### config.mk
export PLATFORM = ihp-sg13g2
export DESIGN_NAME = uart_tx_arbiter
export DESIGN_NICKNAME = d
export VERILOG_FILES = /design/src/rtl/uart_tx_arbiter.sv
export SDC_FILE = /design/constraint.sdc
export NUM_CORES = 1
export LEC_CHECK = 0
export BUFFER_PORTS_ARGS = -buffer_cell sg13g2_buf_1
export CAP_MARGIN = 20
export CORE_ASPECT_RATIO = 0.7
export CORE_MARGIN = 20
export CORE_UTILIZATION = 39
export CTS_BUF_LIST = sg13g2_buf_8
export DETAILED_ROUTE_END_ITERATION = 12
export HOLD_SLACK_MARGIN = 0.1
export PLACE_DENSITY_LB_ADDON = 0.05
export SLEW_MARGIN = 20
export SYNTH_ARGS = -nofsm -noshare
export SYNTH_HDL_FRONTEND = slang
export SYNTH_SLANG_ARGS = --single-unit
### constraint.sdc
create_clock -name clk -period 1.6 [get_ports clk]
set_input_delay 0.32 -clock clk [delete_from_list [all_inputs] [get_ports clk]]
set_output_delay 0.32 -clock clk [all_outputs]
set_load 0.005 [all_outputs]
### src/rtl/uart_tx_arbiter.sv
// -----------------------------------------------------------------------------
// uart_tx_arbiter
//
// Shares the UART command bus between two byte-stream requesters and one
// baud-rate configuration port. Whole packets are granted round-robin and each
// accepted byte becomes a txStoreByte command (id 0x0201). A txFlush command
// (id 0x0202) closes every packet. Byte acceptance is throttled on the UART TX
// buffer occupancy. A baud change (setBaud, id 0x0200) is applied only at a
// packet boundary, and only once the line has fully drained.
//
// Optional feature: define UART_ARB_STATS_EN to add the statistics counters
// stat_bytes0, stat_bytes1 and stat_timeouts.
//
// Ports:
//   clk, reset             clock; synchronous active-high reset
//   reqN_valid/data/last   requester N byte stream (N = 0, 1)
//   reqN_ready             requester N byte accepted when valid & ready
//   cfg_baud_valid         baud change request, held until cfg_baud_ready
//   cfg_baud               new divisor (clk/baud/2)
//   cfg_baud_ready         one-cycle pulse: divisor written to the UART
//   uart_txcount           UART TX buffer occupancy
//   uart_id/din/write      registered command bus to the UART
//   grant                  one-hot current packet owner, 00 when none
//   timeout_pulse          one-cycle pulse on a forced packet end
//   stat_*                 (UART_ARB_STATS_EN only) wrapping event counters
// -----------------------------------------------------------------------------
module uart_tx_arbiter #(
   parameter logic [15:0] INIT_BAUD = 16'd2604,
   parameter int          HIGH_WM   = 2040,
   parameter logic [15:0] TIMEOUT   = 16'd50000
) (
   input  logic        clk,
   input  logic        reset,
   input  logic        req0_valid,
   input  logic [7:0]  req0_data,
   input  logic        req0_last,
   output logic        req0_ready,
   input  logic        req1_valid,
   input  logic [7:0]  req1_data,
   input  logic        req1_last,
   output logic        req1_ready,
   input  logic        cfg_baud_valid,
   input  logic [15:0] cfg_baud,
   output logic        cfg_baud_ready,
   input  logic [11:0] uart_txcount,
   output logic [15:0] uart_id,
   output logic [15:0] uart_din,
   output logic        uart_write,
   output logic [1:0]  grant,
   output logic        timeout_pulse
`ifdef UART_ARB_STATS_EN
   ,
   output logic [15:0] stat_bytes0,
   output logic [15:0] stat_bytes1,
   output logic [7:0]  stat_timeouts
`endif
);

   typedef enum logic [2:0] {
      S_IDLE,
      S_STREAM,
      S_FLUSH,
      S_BAUD_WAIT,
      S_BAUD_SET
   } state_t;

   localparam logic [15:0] ID_BAUD     = 16'h0200;
   localparam logic [15:0] ID_STORE    = 16'h0201;
   localparam logic [15:0] ID_FLUSH    = 16'h0202;
   // Two below the high-water mark: one byte may still be in the UART's
   // txcount pipeline when the next acceptance is decided.
   localparam logic [11:0] READY_LIMIT = 12'(HIGH_WM - 2);

   state_t      state, state_d;
   logic [1:0]  grant_d;
   logic        last_grant, last_grant_d;
   logic [15:0] id_d, din_d;
   logic        write_d;
   logic        baud_ready_d;
   logic        tpulse_d;
   logic [15:0] tcnt, tcnt_d;
   logic [17:0] guard, guard_d;
   logic [15:0] shadow, shadow_d;

   logic        sel_valid;
   logic [7:0]  sel_data;
   logic        sel_last;
   logic        stream_ok;
   logic        accept;

   // Only the current owner's signals matter; grant is one-hot or zero.
   assign sel_valid = grant[1] ? req1_valid : req0_valid;
   assign sel_data  = grant[1] ? req1_data  : req0_data;
   assign sel_last  = grant[1] ? req1_last  : req0_last;

   // uart_write high means a byte was written last cycle and the UART has not
   // yet reflected it in txcount, so acceptance skips this cycle.
   assign stream_ok  = (state == S_STREAM) && (uart_txcount <= READY_LIMIT) && !uart_write;
   assign req0_ready = grant[0] & stream_ok;
   assign req1_ready = grant[1] & stream_ok;
   assign accept     = sel_valid & stream_ok;

   always_comb begin
      // NOTE: every signal written here gets a default first, so no path
      // leaves one unassigned and no latch is inferred.
      state_d      = state;
      grant_d      = grant;
      last_grant_d = last_grant;
      id_d         = uart_id;
      din_d        = uart_din;
      write_d      = 1'b0;
      baud_ready_d = 1'b0;
      tpulse_d     = 1'b0;
      tcnt_d       = tcnt;
      guard_d      = guard;
      shadow_d     = shadow;

      case (state)
         S_IDLE: begin
            // A request still high during its own ready pulse was just served.
            if (cfg_baud_valid && !cfg_baud_ready) begin
               state_d = S_BAUD_WAIT;
               guard_d = {shadow, 2'b11};
            end else if (req0_valid || req1_valid) begin
               state_d = S_STREAM;
               tcnt_d  = '0;
               if (req0_valid && req1_valid)
                  grant_d = last_grant ? 2'b01 : 2'b10;
               else
                  grant_d = req0_valid ? 2'b01 : 2'b10;
            end
         end

         S_STREAM: begin
            if (accept) begin
               write_d = 1'b1;
               id_d    = ID_STORE;
               din_d   = {8'h00, sel_data};
               tcnt_d  = '0;
               if (sel_last)
                  state_d = S_FLUSH;
            end else if (!sel_valid) begin
               if (tcnt == TIMEOUT - 16'd1) begin
                  tcnt_d   = TIMEOUT;
                  tpulse_d = 1'b1;
                  state_d  = S_FLUSH;
               end else if (tcnt != TIMEOUT) begin
                  tcnt_d = tcnt + 16'd1;
               end
            end
         end

         S_FLUSH: begin
            write_d      = 1'b1;
            id_d         = ID_FLUSH;
            din_d        = '0;
            last_grant_d = grant[1];
            grant_d      = 2'b00;
            state_d      = S_IDLE;
         end

         S_BAUD_WAIT: begin
            // The guard is loaded with 4*(shadow+1)-1 and the transition is
            // taken on the cycle it is seen at zero, giving 4*(shadow+1)
            // drained cycles while the value still fits in 18 bits.
            if (uart_txcount != '0)
               guard_d = {shadow, 2'b11};
            else if (guard == '0)
               state_d = S_BAUD_SET;
            else
               guard_d = guard - 18'd1;
         end

         S_BAUD_SET: begin
            write_d      = 1'b1;
            id_d         = ID_BAUD;
            din_d        = cfg_baud;
            baud_ready_d = 1'b1;
            shadow_d     = cfg_baud;
            state_d      = S_IDLE;
         end

         default: state_d = S_IDLE;
      endcase
   end

   always_ff @(posedge clk) begin
      // NOTE: state registers use non-blocking assignments so every register
      // samples the pre-edge values regardless of statement order.
      if (reset) begin
         state          <= S_IDLE;
         grant          <= 2'b00;
         last_grant     <= 1'b1;
         uart_id        <= '0;
         uart_din       <= '0;
         uart_write     <= 1'b0;
         cfg_baud_ready <= 1'b0;
         timeout_pulse  <= 1'b0;
         tcnt           <= '0;
         guard          <= '0;
         shadow         <= INIT_BAUD;
      end else begin
         state          <= state_d;
         grant          <= grant_d;
         last_grant     <= last_grant_d;
         uart_id        <= id_d;
         uart_din       <= din_d;
         uart_write     <= write_d;
         cfg_baud_ready <= baud_ready_d;
         timeout_pulse  <= tpulse_d;
         tcnt           <= tcnt_d;
         guard          <= guard_d;
         shadow         <= shadow_d;
      end
   end

`ifdef UART_ARB_STATS_EN
   always_ff @(posedge clk) begin
      if (reset) begin
         stat_bytes0   <= '0;
         stat_bytes1   <= '0;
         stat_timeouts <= '0;
      end else begin
         if (req0_valid && req0_ready)
            stat_bytes0 <= stat_bytes0 + 16'd1;
         if (req1_valid && req1_ready)
            stat_bytes1 <= stat_bytes1 + 16'd1;
         if (tpulse_d)
            stat_timeouts <= stat_timeouts + 8'd1;
      end
   end
`endif

endmodule

==> summary.txt, run 1 <==
Synthesis
  • Number of library cell types mapped by synthesis: 36
  • Seq cells post-synth: 78
  • Syn Inst Count: 522
  • Post-Syn Area: 8100 sq um
  • Most frequent cell after synthesis: dfrbpq_1
  • Synth area leaders: dfrbpq_1 47%, a21oi_1 6.5%, nand2_1 5.5%
  • Top cell type's share of synthesized area: 47.2%
  • Main synth FF type: dfrbpq_1
  • Seq/Total Area, Yosys: 47.2%
  • Syn. warnings: 1
  • Commonest cells in the netlist: 78 x dfrbpq_1, 61 x nand2_1, 58 x a21oi_1
  • Yosys top cell by area: dfrbpq_1
  • Synth Area per Inst: 15.5 sq um

Pwr
  • Worst VDD drop: 8.06 mV
  • Clk pwr share: 25.8%
  • Cell Pwr Density: 507 nW/um^2
  • P_sw: 1.07 mW
  • Switching share of power: 21.4%
  • Int Pwr: 3.92 mW
  • Reg power frac: 57.3%
  • Leakage: 681 nW
  • Comb power frac: 16.9%

Worst setup path
  • Critical Path RT: 1700 ps
  • CP max FO: 8
  • CP Capture Type: flop
  • Worst setup SP type: flop
  • Critical path class: reg2reg
  • Worst path arrival time: 1530 ps

Final layout
  • Storage cell area: 3820 sq um
  • Share of layout cells above drive strength 1: 7.77%
  • N_diodes: 0
  • Layout fillers: 1,210
  • Area of the multi-input gates: 3690 sq um
  • NumNets Final: 772
  • Util after Layout: 48.8%
  • Final instance area: 9840 sq um
  • Area Overhead vs Synth: 21.4%

Clock tree
  • CTS Buffer Depth: 2
  • Hold Buf Count CTS: 0
  • Clock Sinks: 78
  • Cts bufs inserted: 17
  • H-tree depth: 4
  • Clock transition at the registers of the reported paths: 30 ps
  • TritonCTS clock tree: done
  • Clk root buf: buf_8
  • Clock Latency Late Sink: 230 ps

Floorplan
  • Tap cells: 0
  • Die Y: 161 um
  • Die W: 212 um
  • Row count: 31
  • Core Area: 20,100 sq um
  • Initial Utilization: 40.2%
  • Top Ports: 90
  • Die area: 34,100 sq um

Drt
  • Detailed Route WL: 16,800 um
  • Drt pass-1 iters: 4
  • Iter 0 DRT Violations: 138
  • Vias per cell: 5.45
  • DR DRC count: 0
  • Routed length per instance: 23.3 um
  • DR WL Metal3: 8910 um
  • WL Metal2: 7770 um
  • ANT nets after route: 0
  • Via count: 3,929
  • DR WL Metal4: 107 um

STA
  • Slew margin rel.: 89.4%
  • Final setup margin: 177 ps
  • Max Slew Vio Count: 0
  • Max-fanout violation count: 1
  • Finish-stage setup viols: 0
  • WHS: 274 ps
  • Final worst path period need: 1420 ps
  • Fin crit share: 89.0%
  • Worst slew pin tran: 266 ps
  • TNS Setup: 0 ps
  • Max Freq: 703 MHz
  • Worst Skew: 4.01 ps
  • Final hold vios: 0
  • RSZ-0062 raised after global routing: false

Hold path
  • Worst hold-check path type: in2reg

Global routing
  • Gr ovfl total: 0
  • Largest net degree at the start of global routing: 17
  • First-pass GRT wire length: 26,700 um
  • Vias in the first global route: 4,363
  • Gr usage total: 6.78%
  • Antenna violations before repair: 0

Place
  • Gpl congestion: 0.572
  • IO buf count: 76
  • Dpl hpwl: 13,900 um
  • Place WS: -19.9 ps
  • Placed Area: 9380 sq um

Outcome
  • Failing checks: fanout limit
  • Status: finished with violations

Run
  • Max cap viols: 0
## stage by stage
stage          power, mW  instances
5_1_grt             5.22        721
3_3_place_gp        3.72        700
6_report            4.99        721
4_1_cts             5.03        719
2_1_floorplan       3.46        611
3_5_place_dp        3.73        700
## state kept, by name, summed over array words and instances (netlist names)
name / flops
guard: 18
shadow: 16
tcnt: 16
uart_din: 16
state: 3
uart_id: 3
grant: 2
cfg_baud_ready: 1
last_grant: 1
timeout_pulse: 1
uart_write: 1
## path summary, 6_finish.rpt
check,start,end,slack (ps),cells after the start
setup / recovery,tcnt[11],tcnt[4],180,9
hold / removal,cfg_baud[15],shadow[15],270,3
setup reg to reg,tcnt[11],tcnt[4],180,9
hold reg to reg,uart_id[9],uart_id[9],300,2
## repair_timing
item                                    4_1_cts  5_1_grt
endpoints found under the setup margin        0       20
resized for setup                             0        3
setup buffers                                 0        2
## kinds of logic (layout without fill, tap and decap cells)
kind of cell | Yosys count | in the layout | synth area share, %
XOR/XNOR | 1 | 1 | 0.179
flip-flops | 78 | 78 | 47.2
buffers and inverters | 71 | 181 | 7.53
other | 2 | 91 | 0.179
AO/OA/AOI/OAI | 130 | 130 | 16.2
multiplexers | 20 | 20 | 4.48
AND/OR/NAND/NOR | 220 | 220 | 24.3
## placed cells by master, fill, tap and decap left out, types with 4 or more instances in the layout
cell      count
buf_1       123
dfrbpq_1     78
tiehi        78
nand2_1      61
a21oi_1      58
o21ai_1      43
nor2_1       38
inv_1        22
buf_8        22
mux2_1       20
nor3_1       20
and2_1       17
nor2b_1      16
nand3_1      13
tielo        13
buf_2        12
a21oi_2      10
a221oi_1     10
nand4_1       9
nand2b_1      9
or3_1         9
a22oi_1       6
nor4_2        4
or2_1         4
nor4_1        4
## worst max-delay path: stages (launching register included)
cell and delay [ps]:
dfrbpq_1 200, or2_1 140, nor4_2 150, nand4_1 120, buf_2 120, a221oi_1 130
buf_2 150, buf_2 130, or3_1 100, a21oi_1 60
## layout make-up
type | count | area share [%]
clock inverters | 2 | 0.111
tie cells | 91 | 6.71
clock buffers | 17 | 4.08
inverters | 20 | 1.11
flip-flops and latches | 78 | 38.8
multi-input cells | 371 | 37.5
repair buffers | 142 | 11.7
## per-layer routing
metal	global-route usage, %	share of wire [%]	vias up
Metal3	13.1	53	35
Metal5	0	0	-
Metal1	-	-	2160
Metal2	14.0	46	1734
Metal4	0	0.64	0
## power by group through the flow
stage	Sequential [mW]	Combinational, mW	Clock, mW
2_1_floorplan	2.86	0.600	0
5_1_grt	2.87	0.945	1.40
6_report	2.86	0.843	1.29
3_5_place_dp	2.88	0.842	0
3_3_place_gp	2.88	0.837	0
4_1_cts	2.86	0.846	1.33
No activity file was read; power rests on OpenSTA's default activity.
==> inputs of run 2 (changes only) <==
- RECOVER_POWER: not set -> 100
==> run 2 against run 1 <==
Against the previous run: wire length up 0.20%; highest routed layer unchanged; largest power group unchanged; the run still ends with fanout limit unresolved; sequential cell count unchanged; largest cell class unchanged; global-route usage unchanged; sequential power about the same; combinational power down 5.9%; sequential share of layout area up 0.30 points; total power down 0.97%; clock power about the same.
==> summary.txt, run 2 (same netlist as run 1, synthesis figures left out) <==
Outcome
  • Status: finished with violations
  • Failing checks: fanout limit

STA
  • Max Slew Vio Count: 0 (unchanged)
  • Final hold vios: 0 (unchanged)
  • RSZ-0062 raised after global routing: false
  • Final setup margin: 154 ps (-22.7 ps)
  • WHS: 274 ps (-0.0220 ps)
  • Max-fanout violation count: 1 (unchanged)
  • Worst Skew: 4.11 ps (+0.0994 ps)
  • Max Freq: 692 MHz (-1.6%)
  • Slew margin rel.: 89.5% (+0.12 points)
  • Worst slew pin tran: 263 ps (-2.95 ps)
  • Fin crit share: 90.4% (+1.4 points)
  • Final worst path period need: 1450 ps (+22.7 ps)
  • Finish-stage setup viols: 0 (unchanged)

Floorplan
  • Core Area: 20,100 sq um (unchanged)
  • Initial Utilization: 40.2% (unchanged)
  • Tap cells: 0 (unchanged)
  • Die area: 34,100 sq um (unchanged)
  • Row count: 31 (unchanged)
  • Die Y: 161 um (unchanged)
  • Die W: 212 um (unchanged)
  • Top Ports: 90 (unchanged)

Drt
  • DR WL Metal4: 50 um (-53%)
  • DR WL Metal3: 8960 um (+0.52%)
  • Routed length per instance: 23.3 um (+0.20%)
  • WL Metal2: 7810 um (+0.55%)
  • Detailed Route WL: 16,800 um (+0.20%)
  • Iter 0 DRT Violations: 133 (-3.6%)
  • Via count: 3,940 (+0.28%)
  • Vias per cell: 5.46 (+0.28%)
  • DR DRC count: 0 (unchanged)
  • ANT nets after route: 0 (unchanged)
  • Drt pass-1 iters: 4 (unchanged)

Global routing
  • Vias in the first global route: 4,363 (unchanged)
  • Gr usage total: 6.78% (unchanged)
  • Gr ovfl total: 0 (unchanged)
  • First-pass GRT wire length: 26,700 um (unchanged)
  • Antenna violations before repair: 0 (unchanged)
  • Largest net degree at the start of global routing: 17 (unchanged)

Worst setup path
  • Worst path depth: 9 (unchanged)
  • CP Capture Type: flop
  • CP max FO: 7 (-1)
  • Most used cell, CP: buf_2
  • Depth of the worst register-to-register path: 9 (unchanged)
  • Critical path class: reg2reg
  • CP max stage delay: 200 ps (about the same)
  • Crit-path slowest cell: dfrbpq_1
  • CP cell instances: or2_1 -> nor4_2 -> nand4_1 -> buf_2 -> a221oi_1 -> buf_2 -> buf_2 -> nor4_1 -> mux2_1
  • Worst setup SP type: flop
  • Largest delay contributor family on the critical path: simple AND/OR/NAND/NOR gates
  • Critical Path RT: 1710 ps (about the same)
  • Worst Path Buf+Inv: 3 (unchanged)
  • Worst path arrival time: 1550 ps (+20 ps)

Pwr
  • Cell Pwr Density: 506 nW/um^2 (-0.20%)
  • Worst VDD drop: 8.07 mV (+0.11%)
  • Tot Pwr: 4.94 mW (-0.97%)
  • Leakage: 683 nW (+0.19%)

Place
  • Placed Area: 9380 sq um (unchanged)
  • IO buf count: 76 (unchanged)
  • Place WS: -19.9 ps (unchanged)
  • Dpl hpwl: 13,900 um (unchanged)
  • Gpl congestion: 0.572 (unchanged)

Clock tree
  • Clock transition at the registers of the reported paths: 30 ps (about the same)
  • H-tree depth: 4 (unchanged)
  • TritonCTS clock tree: done
  • Clock Sinks: 78 (unchanged)
  • Clk root buf: buf_8
  • Clock Latency Late Sink: 230 ps (about the same)
  • Cts bufs inserted: 17 (unchanged)
  • CTS Buffer Depth: 2 (unchanged)
  • Hold Buf Count CTS: 0 (unchanged)

Final layout
  • Area Overhead vs Synth: 20.5%
  • N_diodes: 0 (unchanged)
  • Largest reg by FF count: guard
  • Share of layout cells above drive strength 1: 6.80% (-0.97 points)
  • NumNets Final: 772 (unchanged)
  • Max reg flops: 18 (unchanged)
  • Commonest non-fill, non-tap cell in the layout: buf_1
  • Util after Layout: 48.5% (-0.38 points)
  • Final instance area: 9760 sq um (-0.77%)
  • Commonest non-fill, non-tap cells in the layout: 130 x buf_1, 78 x dfrbpq_1, 78 x tiehi, 61 x nand2_1, 58 x a21oi_1

Hold path
  • Worst hold-check path type: in2reg
  • Min-Delay Path Depth: 3 (unchanged)

Run
  • Max cap viols: 0 (unchanged)
==> run 2: cell count changes in the layout (fill, tap and decap cells not counted) <==
cell / previous run / this run
buf_2: 12 / 10
buf_1: 123 / 130
buf_4: 2 / 1
buf_8: 22 / 18
==> run 2: per-stage QoR <==
stage / setup TNS (ps) / std cells
finish: 0 / 721
global route: 0 / 721
CTS: 0 / 719
detailed placement: -101 / 700
global placement: -11.4 / 700
floorplan: 0 / 611
==> run 2: worst min-delay path: stages <==
cell,delay [ps]
buf_1,50
nand2_1,40
a21oi_1,50
==> run 2: final timing paths <==
check / start / to / slack [ps]
worst max register to register: tcnt[11] / tcnt[11] / 150
worst min register to register: uart_id[9] / uart_id[9] / 300
worst min-delay path: cfg_baud[15] / shadow[15] / 270
worst max-delay path: tcnt[11] / tcnt[11] / 150
==> run 2: area by class of cell <==
type | count | area [sq um]
Fill cell | 1219 | 10400
Sequential cell | 78 | 3820
Multi-Input combinational cell | 371 | 3690
Tie cell | 91 | 660
Clock inverter | 2 | 10.9
Clock buffer | 17 | 401
Timing Repair Buffer | 142 | 1070
Inverter | 20 | 109
==> run 2: what timing repair did <==
item	in CTS	in global routing
setup buffers	0	2
endpoints found under the setup margin	0	20
resized for setup	0	3
==> run 2: routing by layer <==
metal   GRT usage, %  vias to the layer above  part of all wire (%)
Metal5             0                        -                     0
Metal4             0                        0                  0.30
Metal3          13.1                       24                    53
Metal2          14.0                     1754                    46
Metal1             -                     2162                     -
==> run 2: where the power goes <==
group / switching [mW] / internal [mW]
clock network: 0.511 / 0.776
logic: 0.490 / 0.303
registers: 0.0628 / 2.80
==> inputs of run 3 (changes only) <==
- CTS_BUF_LIST: sg13g2_buf_8 -> not set
==> run 3 against run 2 <==
Against the previous run: global-route usage is essentially flat; first-iteration DRC count decreased by 9.8%; wire length rose by 0.20%; register-to-register slack about the same; total power grew 17%; fmax grew 0.23%; critical path type unchanged; highest routed layer unchanged; via count fell by 0.36%; sequential share of layout area is 1.4 points lower; sequential power is essentially flat; the run still ends with fanout limit unresolved; clock-buffer cell count stayed put; core utilization increased by 1.8 points.
==> summary.txt, run 3 (same netlist as run 1, synthesis figures left out) <==
Worst setup path
  • Worst path arrival time: 1620 ps (+70 ps)
  • CP max FO: 7 (unchanged)
  • Worst Setup SP: tcnt[11]
  • Worst Path Buf+Inv: 3 (unchanged)
  • Critical Path RT: 1770 ps (+60 ps)
  • CP max stage delay: 200 ps (about the same)
  • Most used cell, CP: buf_2
  • Critical path class: reg2reg
  • Worst setup SP type: flop
  • CP Capture Type: flop
  • Crit Reg-Reg Startpoint: tcnt[11]
  • CP cell instances: or2_1 -> nor4_2 -> nand4_1 -> buf_2 -> a221oi_1 -> buf_2 -> buf_2 -> nor4_1 -> mux2_1
  • Crit-path slowest cell: dfrbpq_1
  • Largest delay contributor family on the critical path: simple AND/OR/NAND/NOR gates
  • Reg2Reg Setup Slack: 160 ps (about the same)

Outcome
  • Failing checks: fanout limit
  • Status: finished with violations

Place
  • Gpl congestion: 0.572 (unchanged)
  • Dpl hpwl: 13,900 um (unchanged)
  • IO buf count: 76 (unchanged)
  • Placed Area: 9380 sq um (unchanged)

STA
  • Max Freq: 693 MHz (+0.23%)
  • RSZ-0062 raised after global routing: false
  • Fin crit share: 90.2% (-0.21 points)
  • Final hold vios: 0 (unchanged)
  • Finish-stage setup viols: 0 (unchanged)
  • Slew margin rel.: 89.7% (+0.14 points)
  • Worst Skew: 2.93 ps (-1.19 ps)
  • WHS: 210 ps (-63.9 ps)
  • Max Slew Vio Count: 0 (unchanged)
  • Max-fanout violation count: 1 (unchanged)
  • Final worst path period need: 1440 ps (-3.34 ps)
  • TNS Setup: 0 ps (unchanged)
  • Worst slew pin tran: 259 ps (-3.59 ps)

Hold path
  • Hold wc startpoint: cfg_baud[15]
  • Worst hold-check path type: in2reg

Clock tree
  • Hold Buf Count CTS: 0 (unchanged)
  • Clock Sinks: 78 (unchanged)
  • Clk root buf: buf_8
  • CTS Buffer Depth: 2 (unchanged)
  • TritonCTS clock tree: done
  • H-tree depth: 4 (unchanged)
  • Clock Latency Late Sink: 290 ps (+60 ps)
  • Cts bufs inserted: 17 (unchanged)
  • Clock transition at the registers of the reported paths: 30 ps (about the same)

Global routing
  • Antenna violations before repair: 0 (unchanged)
  • First-pass GRT wire length: 26,800 um (+0.59%)
  • Vias in the first global route: 4,382 (+0.44%)
  • Largest net degree at the start of global routing: 17 (unchanged)
  • Gr usage total: 6.80% (+0.023 points)
  • Gr ovfl total: 0 (unchanged)

Drt
  • Iter 0 DRT Violations: 120 (-9.8%)
  • Vias per cell: 5.45 (-0.36%)
  • Drt pass-1 iters: 4 (unchanged)
  • Routed length per instance: 23.4 um (+0.20%)
  • ANT nets after route: 0 (unchanged)
  • DR DRC count: 0 (unchanged)
  • Detailed Route WL: 16,900 um (+0.20%)
  • Via count: 3,926 (-0.36%)

Final layout
  • Util after Layout: 50.2% (+1.8 points)
  • N_diodes: 0 (unchanged)
  • Storage cell area: 3820 sq um (unchanged)
  • Area of the multi-input gates: 3690 sq um (+0.15%)
  • Commonest non-fill, non-tap cell in the layout: buf_1
  • Max reg flops: 18 (unchanged)
  • Area Overhead vs Synth: 24.9%
  • Layout fillers: 1,182 (-3.0%)
  • Commonest non-fill, non-tap cells in the layout: 129 x buf_1, 78 x dfrbpq_1, 78 x tiehi, 61 x nand2_1, 57 x a21oi_1
  • Final instance area: 10,100 sq um (+3.6%)
  • Largest reg by FF count: guard
  • NumNets Final: 772 (unchanged)
  • Share of layout cells above drive strength 1: 7.07% (+0.28 points)

Floorplan
  • Die area: 34,100 sq um (unchanged)
  • Initial Utilization: 40.2% (unchanged)
  • Row count: 31 (unchanged)
  • Die W: 212 um (unchanged)
  • Die Y: 161 um (unchanged)
  • Tap cells: 0 (unchanged)
  • Core Area: 20,100 sq um (unchanged)
  • Top Ports: 90 (unchanged)

Pwr
  • Leakage: 673 nW (-1.4%)
  • Worst VDD drop: 10.1 mV (+25%)
  • Cell Pwr Density: 572 nW/um^2 (+13%)
  • Tot Pwr: 5.78 mW (+17%)

Run
  • Max cap viols: 0 (unchanged)
==> run 3: path summary, 6_finish.rpt <==
| check | end | cells after the start |
|---|---|---|
| min reg2reg | uart_din[15] | 2 |
| min | shadow[15] | 3 |
| max reg2reg | tcnt[11] | 9 |
| max | tcnt[11] | 9 |
==> run 3: layout make-up <==
type,count,share of cell area (%)
flip-flops and latches,78,37.8
multi-input cells,371,36.5
repair buffers,142,10.6
clock buffers,17,7.41
tie cells,91,6.53
inverters,20,1.08
clock inverters,2,0.108
==> run 3: through the flow <==
| stage | cells | setup slack, ps |
|---|---|---|
| after floorplan | 611 | 141 |
| after global placement | 700 | -6.78 |
| after detailed placement | 700 | -19.9 |
| after CTS | 719 | 59.5 |
| after global routing | 721 | 23.0 |
| final | 721 | 157 |
==> run 3: routing by layer <==
metal / up-vias / routed length [um] / GRT usage (%)
Metal5: - / 0 / 0
Metal4: 0 / 118 / 0
Metal1: 2160 / - / -
Metal2: 1744 / 7790 / 13.9
Metal3: 22 / 8950 / 13.3
==> run 3: worst register-to-register path: stages (launching register included) <==
cell and delay (ps):
dfrbpq_1 200, or2_1 140, nor4_2 150, nand4_1 120
buf_2 120, a221oi_1 130, buf_2 140, buf_2 130
nor4_1 70, mux2_1 130
==> run 3: repair_timing <==
action	CTS	global route
setup buffers	0	2
resized for setup	0	4
setup endpoints to repair	0	21
==> run 3: report_power, final <==
part	internal [mW]	switching (mW)	total [mW]
sequential	2.80	0.0627	2.86
clock	1.50	0.630	2.13
combinational	0.304	0.491	0.795
total	4.60	1.18	5.78
